$ cat config.mk
export PLATFORM = ihp-sg13g2
export DESIGN_NAME = l1_cache_hit_window_monitor
export DESIGN_NICKNAME = d
export VERILOG_FILES = /design/src/rtl/l1_cache_monitor_pkg.sv /design/src/rtl/l1_cache_hit_window_channel.sv /design/src/rtl/l1_cache_hit_window_monitor.sv
export SDC_FILE = /design/constraint.sdc
export NUM_CORES = 1
export LEC_CHECK = 0
export ABC_AREA = 1
export BUFFER_PORTS_ARGS = -buffer_cell sg13g2_buf_2
export CORE_MARGIN = 20
export CORE_UTILIZATION = 50
export DETAILED_ROUTE_END_ITERATION = 10
export GPL_TIMING_DRIVEN = 0
export PLACE_DENSITY = 0.71
export SLEW_MARGIN = 20
export SYNTH_ARGS = -nofsm -noshare
export SYNTH_HDL_FRONTEND = slang
export SYNTH_SLANG_ARGS = --single-unit
$ cat constraint.sdc
create_clock -name iCLOCK -period 2.8 [get_ports iCLOCK]
set_clock_uncertainty 0.2 [all_clocks]
set_input_delay 0.14 -clock iCLOCK [delete_from_list [all_inputs] [get_ports iCLOCK]]
set_output_delay 0.14 -clock iCLOCK [all_outputs]
set_load 0.02 [all_outputs]
$ cat src/rtl/l1_cache_monitor_pkg.sv
// l1_cache_monitor_pkg: shared constants and helpers for the L1 cache hit monitors
package l1_cache_monitor_pkg;
  localparam int DEF_WINDOW = 100;
  localparam int DEF_TOT_W  = 32;
  function automatic int clog2(input int v);
    int r;
    r = 0;
    while ((1 << r) < v) r++;
    return r;
  endfunction
endpackage

$ cat src/rtl/l1_cache_hit_window_channel.sv
// l1_cache_hit_window_channel: one channel's sliding-window hit count, fill, lifetime totals and alarm
module l1_cache_hit_window_channel
  import l1_cache_monitor_pkg::*;
#(
  parameter int P_WINDOW = DEF_WINDOW,
  parameter int P_CNT_W  = clog2(P_WINDOW + 1),
  parameter int P_TOT_W  = DEF_TOT_W
) (
  input  logic               iCLOCK,
  input  logic               inRESET,
  input  logic               clear_i,
  input  logic               valid_i,
  input  logic               hit_i,
  input  logic [P_CNT_W-1:0] threshold_i,
  output logic [P_CNT_W-1:0] count_o,
  output logic [P_CNT_W-1:0] fill_o,
  output logic               full_o,
  output logic [P_TOT_W-1:0] total_access_o,
  output logic [P_TOT_W-1:0] total_hit_o,
  output logic               alarm_o
);
  localparam logic [P_CNT_W-1:0] WIN = P_CNT_W'(P_WINDOW);
  logic [P_WINDOW-1:0] hist_q, hist_d;
  logic [P_CNT_W-1:0]  count_q, count_d, fill_q, fill_d;
  logic [P_TOT_W-1:0]  tacc_q, tacc_d, thit_q, thit_d;
  logic                alarm_q, alarm_d, full, evict;
  assign full  = fill_q == WIN;
  assign evict = hist_q[P_WINDOW-1];
  // Running sum stays exact: the evicted bit was counted when it entered the window.
  always_comb begin
    hist_d  = clear_i ? '0 : valid_i ? {hist_q[P_WINDOW-2:0], hit_i} : hist_q;
    count_d = clear_i ? '0 : valid_i ? count_q + P_CNT_W'(hit_i) - P_CNT_W'(evict) : count_q;
    fill_d  = clear_i ? '0 : (valid_i && !full) ? fill_q + P_CNT_W'(1) : fill_q;
    tacc_d  = clear_i ? '0 : (valid_i && !(&tacc_q)) ? tacc_q + P_TOT_W'(1) : tacc_q;
    thit_d  = clear_i ? '0 : (valid_i && hit_i && !(&thit_q)) ? thit_q + P_TOT_W'(1) : thit_q;
    alarm_d = !clear_i && full && (count_q < threshold_i);
  end
  always_ff @(posedge iCLOCK or negedge inRESET) begin
    if (!inRESET) begin
      hist_q  <= '0;
      count_q <= '0;
      fill_q  <= '0;
      tacc_q  <= '0;
      thit_q  <= '0;
      alarm_q <= 1'b0;
    end else begin
      hist_q  <= hist_d;
      count_q <= count_d;
      fill_q  <= fill_d;
      tacc_q  <= tacc_d;
      thit_q  <= thit_d;
      alarm_q <= alarm_d;
    end
  end
  assert property (@(posedge iCLOCK) disable iff (!inRESET) count_q == P_CNT_W'($countones(hist_q)));
  assign count_o        = count_q;
  assign fill_o         = fill_q;
  assign full_o         = full;
  assign total_access_o = tacc_q;
  assign total_hit_o    = thit_q;
  assign alarm_o        = alarm_q;
endmodule

$ cat src/rtl/l1_cache_hit_window_monitor.sv
// l1_cache_hit_window_monitor: multi-channel sliding-window L1 cache hit monitor with packed outputs
module l1_cache_hit_window_monitor
  import l1_cache_monitor_pkg::*;
#(
  parameter int P_CHANNELS = 2,
  parameter int P_WINDOW   = DEF_WINDOW,
  parameter int P_CNT_W    = clog2(P_WINDOW + 1),
  parameter int P_TOT_W    = DEF_TOT_W
) (
  input  logic                          iCLOCK,
  input  logic                          inRESET,
  input  logic [P_CHANNELS-1:0]         iCLEAR,
  input  logic [P_CHANNELS-1:0]         iCACHE_VALID,
  input  logic [P_CHANNELS-1:0]         iCACHE_HIT,
  input  logic [P_CNT_W-1:0]            iTHRESHOLD,
  output logic [P_CHANNELS*P_CNT_W-1:0] oINFO_COUNT,
  output logic [P_CHANNELS*P_CNT_W-1:0] oINFO_FILL,
  output logic [P_CHANNELS-1:0]         oINFO_FULL,
  output logic [P_CHANNELS*P_TOT_W-1:0] oTOTAL_ACCESS,
  output logic [P_CHANNELS*P_TOT_W-1:0] oTOTAL_HIT,
  output logic [P_CHANNELS-1:0]         oALARM
);
  for (genvar c = 0; c < P_CHANNELS; c++) begin : g_ch
    l1_cache_hit_window_channel #(
      .P_WINDOW(P_WINDOW),
      .P_CNT_W (P_CNT_W),
      .P_TOT_W (P_TOT_W)
    ) u_ch (
      .iCLOCK        (iCLOCK),
      .inRESET       (inRESET),
      .clear_i       (iCLEAR[c]),
      .valid_i       (iCACHE_VALID[c]),
      .hit_i         (iCACHE_HIT[c]),
      .threshold_i   (iTHRESHOLD),
      .count_o       (oINFO_COUNT[c*P_CNT_W +: P_CNT_W]),
      .fill_o        (oINFO_FILL[c*P_CNT_W +: P_CNT_W]),
      .full_o        (oINFO_FULL[c]),
      .total_access_o(oTOTAL_ACCESS[c*P_TOT_W +: P_TOT_W]),
      .total_hit_o   (oTOTAL_HIT[c*P_TOT_W +: P_TOT_W]),
      .alarm_o       (oALARM[c])
    );
  end
endmodule

==> results by group, run 1 <==
Final layout
  – Register area: 17600 µm²
  – Post-Layout Cell Count: 2810
  – Final net count: 2823
  – Area of the multi-input gates: 12000 µm²
  – Area grow syn2layout: 33.8%
  – Filler Cells Inserted: 2711
  – Share of layout cells above drive strength 1: 22.2%
  – N_diodes: 0
  – Final core occ: 67.9%

GRT
  – First-pass GRT wire length: 120 mm
  – Grt total ovfl: 0
  – Vias in the first global route: 17200
  – Largest net degree at the start of global routing: 9
  – Antenna violations before repair: 0
  – GRT Util Overall: 11.9%

Clocking
  – Clock Sinks: 358
  – CTS Buf Count: 54
  – H-tree depth: 3
  – CTS tree: built
  – Clock buffer depth: 3
  – Worst-Skew Late Latency: 0.32 ns
  – Root Buffer: buf_8
  – CTS clk-pin slew, worst paths: 0.03 ns

Synthesis
  – Post-synthesis register bit count: 358
  – Post-synth top cells: 489 x nand2_1, 358 x dfrbpq_1, 247 x inv_1, 247 x o21ai_1, 123 x nor2_1
  – Mapped Cells: 1996
  – Post-synth cell types: 29
  – Syn. warnings: 1
  – Register area share after synthesis: 56.6%
  – Most area-hungry cell type in the Yosys netlist: dfrbpq_1
  – Post-synth top area share: 56.6%
  – Top cells by area, synth: dfrbpq_1 57%, nand2_1 11%, o21ai_1 7.2%
  – Cell area after technology mapping: 31000 µm²
  – Count leader, synth: nand2_1
  – Syn avg cell area: 15.5 µm²
  – Main synth FF type: dfrbpq_1
  – Syn nets: 2011

Worst setup path
  – CP max FO: 8
  – Slowest CP cell: dfrbpq_2
  – Most used cell, CP: nand3_1
  – CP startpoint kind: flip-flop
  – CP endpoint kind: flip-flop
  – Critical path class: reg2reg
  – Crit path required time: 2.80 ns
  – Reg2reg path depth: 28
  – CP arrival: 3.19 ns
  – Peak per-stage delay on the critical path: 0.19 ns

Timing
  – Highest clock rate: 0.314 GHz
  – Fin crit period: 3.19 ns
  – Final hold violation count: 0
  – Final worst-path setup slack: -0.386 ns
  – Slew margin rel.: 75.7%
  – Slew Limit Fails: 0
  – Max-fanout violation count: 0
  – Fin crit share: 114%
  – RSZ-0062 raised after global routing: yes
  – Final setup fails: 125
  – Final hold slack: 0.0839 ns
  – Least-Margin Pin Slew: 0.609 ns

Place
  – Routability congestion estimate: 0.555
  – PortBufs: 173
  – Post-Place Cells: 2326
  – Post-detail-place hpwl: 47.5 mm

Routing
  – WL Metal3: 30.8 mm
  – WL final: 77.6 mm
  – Avg WL per Cell: 27.6 µm
  – Vias: 17200
  – Detailed Route Iter0 Violations: 1175
  – Wl on Metal2: 39.9 mm
  – Routed Antenna Nets: 0
  – Via density: 6.13
  – Metal4 WL: 6.69 mm
  – Drt first pass iters: 5
  – Residual DRC count: 0

Outcome
  – Outcome: finished, violations left
  – Failing checks: setup timing

Power
  – Leak Pwr: 1.55 µW
  – Switching pwr: 2040 µW
  – Flop pwr share: 58.5%
  – Cell-internal power: 10000 µW
  – Peak VDD IR: 11.6 mV
  – Comb pwr share: 6.6%
  – Clock power frac: 34.9%
  – Pwr dens: 291 nW/µm²
  – Sw Share: 16.9%

Die
  – Initial Util: 50.7%
  – Die H: 289 µm
  – Row cnt: 65
  – Core area: 61100 µm²
  – Chip width: 289 µm
  – I/O pins: 175
  – Die Footprint: 83500 µm²
  – Tapcell count: 0

Worst hold path
  – WHS Path Cells: 2
  – Tightest Hold Check Type: reg2reg

Run
  – Max_cap viols: 0
==> registers in the layout, indices dropped and copies added, names as in the netlist <==
register	count
g_ch.u_ch.total_access_o	64
g_ch.u_ch.hist_q	200
g_ch.u_ch.fill_o	14
g_ch.u_ch.total_hit_o	64
g_ch.u_ch.alarm_o	2
g_ch.u_ch.count_o	14
==> placed cells by master, fill, tap and decap left out, drive strengths merged <==
cell type	count
a221oi	2
nor3	100
and3	1
nand2	531
dlygate4sd3	11
xor2	13
buf	908
nor2b	32
xnor2	24
a22oi	9
a21o	3
nand3b	5
a21oi	39
inv	248
dfrbpq	358
and2	6
nand2b	10
or3	1
o21ai	247
nand4	24
nand3	111
nor4	3
nor2	124
==> logic make-up after synthesis <==
logic type                share of synthesized area (%)
AOI/OAI and AO/OA                                  8.90
xor gates and xnor gates                           1.73
buffers and inverters                              7.55
DFF                                                56.6
and+or+nand+nor                                    25.2
==> power groups by stage <==
| stage | combinational (µW) | clock, µW | sequential (µW) |
|---|---|---|---|
| 2_1_floorplan | 339 | 0 | 7150 |
| 3_3_place_gp | 616 | 0 | 7200 |
| 4_1_cts | 775 | 4200 | 7050 |
| 6_report | 794 | 4210 | 7060 |
| 5_1_grt | 866 | 4380 | 7060 |
| 3_5_place_dp | 681 | 0 | 7120 |
==> final timing paths <==
| kind | start | end | slack [ns] |
|---|---|---|---|
| worst max-delay path | g_ch[0].u_ch.total_access_o[0]$_DFFE_PN0P_ | g_ch[0].u_ch.total_access_o[21]$_DFFE_PN0P_ | -0.39 |
| worst min-delay path | g_ch[0].u_ch.hist_q[28]$_DFFE_PN0P_ | g_ch[0].u_ch.hist_q[29]$_DFFE_PN0P_ | 0.08 |
| worst max register to register | g_ch[0].u_ch.total_access_o[0]$_DFFE_PN0P_ | g_ch[0].u_ch.total_access_o[21]$_DFFE_PN0P_ | -0.39 |
| worst min register to register | g_ch[0].u_ch.hist_q[28]$_DFFE_PN0P_ | g_ch[0].u_ch.hist_q[29]$_DFFE_PN0P_ | 0.08 |
| max in group asynchronous | inRESET | g_ch[0].u_ch.hist_q[52]$_DFFE_PN0P_ | 0.96 |
| min in group asynchronous | inRESET | g_ch[1].u_ch.total_access_o[19]$_DFFE_PN0P_ | 0.34 |
==> repair_timing <==
| item | CTS | global route |
|---|---|---|
| hold endpoints to repair | 15 | 0 |
| hold buffers | 11 | 0 |
| pin swaps | 120 | 97 |
| setup buffers | 560 | 41 |
| endpoints found under the setup margin | 128 | 128 |
| resized for setup | 178 | 98 |
==> per-layer routing <==
layer   vias up  track usage [%]  share of wire (%)
Metal1     8313                -                  -
Metal2     8015             30.8                 51
Metal3      877             16.7                 40
Metal4       23             1.95                8.6
Metal5        -                0               0.21
==> per-stage QoR <==
stage | TNS [ns] | setup WS (ns) | total power, µW | instance area, µm²
after global placement | -781.44 | -2.19 | 7810 | 33000
after floorplan | -13.25 | -0.179 | 7490 | 31400
after CTS | -15.41 | -0.196 | 12000 | 41400
final | -29.06 | -0.386 | 12100 | 41500
after global routing | -53.18 | -0.579 | 12300 | 41500
after detailed placement | -101.06 | -0.963 | 7800 | 34100
==> worst max-delay path: cells and delay by family (launching register included) <==
kind / cells / cell delay (ns)
buf+inv: 7 / 0.63
flops: 1 / 0.19
simple gates: 21 / 2.04
==> final cells by class <==
type                       instances  area share, %
clock buffer                      57           5.76
buffer                           105           2.85
clock inverter                     1         0.0175
timing repair buffer             757           16.8
inverter                         247           3.30
sequential                       358           42.4
multi-input combinational       1285           28.9
Power figures use the tool's default switching activity.
==> inputs of run 2 (changes only) <==
- REMOVE_ABC_BUFFERS: not set -> 1
==> run 2 against run 1 <==
The flow still finishes with violations (setup timing); sequential share of layout area fell by 0.56 points; worst setup slack got worse by 0.45 ns; die area did not move; sequential power barely moved; maximum frequency fell by 12%; combinational power rose by 1%; utilization rose by 0.90 points; highest routed layer unchanged; flip-flop and latch count did not move; clock-buffer cell count did not move; routed wire length rose by 16%.
==> results by group, run 2 (synthesized netlist as in run 1, its figures left out) <==
Place
  – Routability congestion estimate: 0.556 (was 0.555)
  – PortBufs: 174 (was 173)
  – Post-detail-place hpwl: 45.6 mm (was 47.5 mm)
  – Post-Place Cells: 2277 (was 2326)

Die
  – Row cnt: 65 (unchanged)
  – Die H: 289 µm (unchanged)
  – Initial Util: 50.7% (unchanged)
  – Tapcell count: 0 (unchanged)
  – Die Footprint: 83500 µm² (unchanged)
  – Core area: 61100 µm² (unchanged)
  – I/O pins: 175 (unchanged)
  – Chip width: 289 µm (unchanged)

Clocking
  – H-tree depth: 3 (unchanged)
  – Clock buffer depth: 3 (unchanged)
  – Clock Sinks: 358 (unchanged)
  – CTS clk-pin slew, worst paths: 0.04 ns (was 0.03 ns)
  – Root Buffer: buf_8 (unchanged)
  – CTS tree: built (unchanged)
  – Worst-Skew Late Latency: 0.33 ns (was 0.32 ns)
  – CTS Buf Count: 54 (unchanged)

GRT
  – Grt total ovfl: 0 (unchanged)
  – First-pass GRT wire length: 133 mm (was 120 mm)
  – Vias in the first global route: 18400 (was 17200)
  – Antenna violations before repair: 0 (unchanged)
  – GRT Util Overall: 13.4% (was 11.9%)
  – Largest net degree at the start of global routing: 9 (unchanged)

Worst setup path
  – CP startpoint kind: flip-flop (unchanged)
  – Reg2reg path depth: 31 (was 28)
  – CP arrival: 3.65 ns (was 3.19 ns)
  – Peak per-stage delay on the critical path: 0.20 ns (was 0.19 ns)
  – Crit. Startpoint: g_ch[1].u_ch.total_access_o[0]$_DFFE_PN0P_ (was g_ch[0].u_ch.total_access_o[0]$_DFFE_PN0P_)
  – Crit path required time: 2.81 ns (was 2.80 ns)
  – CP max FO: 8 (unchanged)
  – CP endpoint kind: flip-flop (unchanged)
  – FF-to-FF Start: g_ch[1].u_ch.total_access_o[0]$_DFFE_PN0P_ (was g_ch[0].u_ch.total_access_o[0]$_DFFE_PN0P_)
  – Slowest CP cell: dfrbpq_2 (unchanged)
  – Critical path class: reg2reg (unchanged)

Outcome
  – Outcome: finished, violations left (unchanged)
  – Failing checks: setup timing (unchanged)

Timing
  – Final setup fails: 128 (was 125)
  – Max-fanout violation count: 0 (unchanged)
  – Final hold violation count: 0 (unchanged)
  – Setup tns final: -72.48 ns (was -29.06 ns)
  – Fin crit period: 3.64 ns (was 3.19 ns)
  – Fin crit share: 130% (was 114%)
  – Final hold slack: 0.0206 ns (was 0.0839 ns)
  – Slew Limit Fails: 0 (unchanged)
  – Final worst-path setup slack: -0.839 ns (was -0.386 ns)
  – Slew margin rel.: 83.1% (was 75.7%)
  – RSZ-0062 raised after global routing: yes (unchanged)
  – Highest clock rate: 0.275 GHz (was 0.314 GHz)
  – Least-Margin Pin Slew: 0.424 ns (was 0.609 ns)

Power
  – Sw Share: 17.7% (was 16.9%)
  – Clock power frac: 35.3% (was 34.9%)
  – Cell-internal power: 10000 µW (about the same)
  – Comb pwr share: 6.6% (about the same)
  – Switching pwr: 2150 µW (was 2040 µW)
  – Pwr dens: 290 nW/µm² (was 291 nW/µm²)
  – Peak VDD IR: 15.4 mV (was 11.6 mV)
  – Flop pwr share: 58.1% (was 58.5%)
  – Leak Pwr: 1.57 µW (was 1.55 µW)
  – PnR Total Power: 12200 µW (was 12100 µW)

Final layout
  – Register area: 17600 µm² (about the same)
  – Filler Cells Inserted: 2496 (was 2711)
  – Area grow syn2layout: 35.6% (was 33.8%)
  – Commonest non-fill, non-tap cell in the layout: buf_1 (unchanged)
  – Most frequent cells in the layout: 675 x buf_1, 346 x dfrbpq_1, 329 x nand2_1 (was 595 x buf_1, 345 x dfrbpq_1, 321 x nand2_1)
  – Area of the multi-input gates: 12000 µm² (unchanged)
  – N_diodes: 0 (unchanged)
  – Largest Register: g_ch.u_ch.hist_q (unchanged)
  – Share of layout cells above drive strength 1: 21.5% (was 22.2%)
  – Post-Layout Cell Count: 2893 (was 2810)
  – Final net count: 2906 (was 2823)
  – Max reg flops: 200 (unchanged)
  – Final core occ: 68.8% (was 67.9%)

Routing
  – Routed Antenna Nets: 0 (unchanged)
  – Residual DRC count: 0 (unchanged)
  – Via density: 6.54 (was 6.13)
  – Avg WL per Cell: 31.1 µm (was 27.6 µm)
  – WL final: 90.0 mm (was 77.6 mm)
  – Detailed Route Iter0 Violations: 1703 (was 1175)
  – Drt first pass iters: 5 (unchanged)
  – Vias: 18900 (was 17200)

Worst hold path
  – HP Start: iTHRESHOLD[4] (was g_ch[0].u_ch.hist_q[28]$_DFFE_PN0P_)
  – Tightest Hold Check Type: in2reg (was reg2reg)
  – WHS Path Cells: 5 (was 2)

Run
  – Max_cap viols: 0 (unchanged)
[run 2: power by group through the flow]
stage / sequential, µW / combinational [µW] / clock [µW]
after floorplan: 7160 / 269 / 0
after global placement: 7210 / 534 / 0
after detailed placement: 7130 / 619 / 0
after CTS: 7070 / 697 / 4210
after global routing: 7080 / 856 / 4450
final: 7070 / 803 / 4290
[run 2: final cells by class]
type / count / share of cell area (%)
Sequential cell: 358 / 41.8
Inverter: 247 / 3.24
Clock buffer: 57 / 5.69
Multi-Input combinational cell: 1285 / 28.5
Clock inverter: 1 / 0.0173
Timing Repair Buffer: 945 / 20.8
[run 2: final timing paths]
| kind | end | slack [ns] |
|---|---|---|
| min | g_ch[1].u_ch.alarm_o$_DFF_PN0_ | 0.02 |
| min in group asynchronous | g_ch[1].u_ch.total_access_o[25]$_DFFE_PN0P_ | 0.21 |
| max in group asynchronous | g_ch[0].u_ch.hist_q[83]$_DFFE_PN0P_ | 1.37 |
| max | g_ch[1].u_ch.total_access_o[16]$_DFFE_PN0P_ | -0.84 |
| min reg2reg | g_ch[0].u_ch.hist_q[89]$_DFFE_PN0P_ | 0.08 |
| max reg2reg | g_ch[1].u_ch.total_access_o[16]$_DFFE_PN0P_ | -0.84 |
[run 2: critical path, delay by kind of cell (launching register included)]
| kind | cells | cell delay [ns] |
|---|---|---|
| buffers and inverters | 9 | 0.98 |
| DFF | 1 | 0.20 |
| and+or+nand+nor | 22 | 2.14 |
[run 2: repair_timing]
action | 4_1_cts | 5_1_grt
setup buffers | 680 | 83
resized for setup | 166 | 252
endpoints found under the hold margin | 18 | 0
setup endpoints to repair | 128 | 135
pin swaps | 75 | 84
hold buffers | 10 | 0
[run 2: layer usage]
metal	vias to the layer above	track usage, %	routed length (µm)
Metal4	22	4.52	13500
Metal1	8472	-	-
Metal2	8900	34.6	43700
Metal5	-	0	121
Metal3	1521	16.9	32600
[run 2: per-stage QoR]
| step | area (µm²) | setup WS, ns |
|---|---|---|
| 6_report | 42000 | -0.839 |
| 5_1_grt | 42000 | -1.00 |
| 4_1_cts | 41200 | -0.502 |
| 3_5_place_dp | 33100 | -1.57 |
| 3_3_place_gp | 31600 | -3.86 |
| 2_1_floorplan | 30000 | -1.26 |
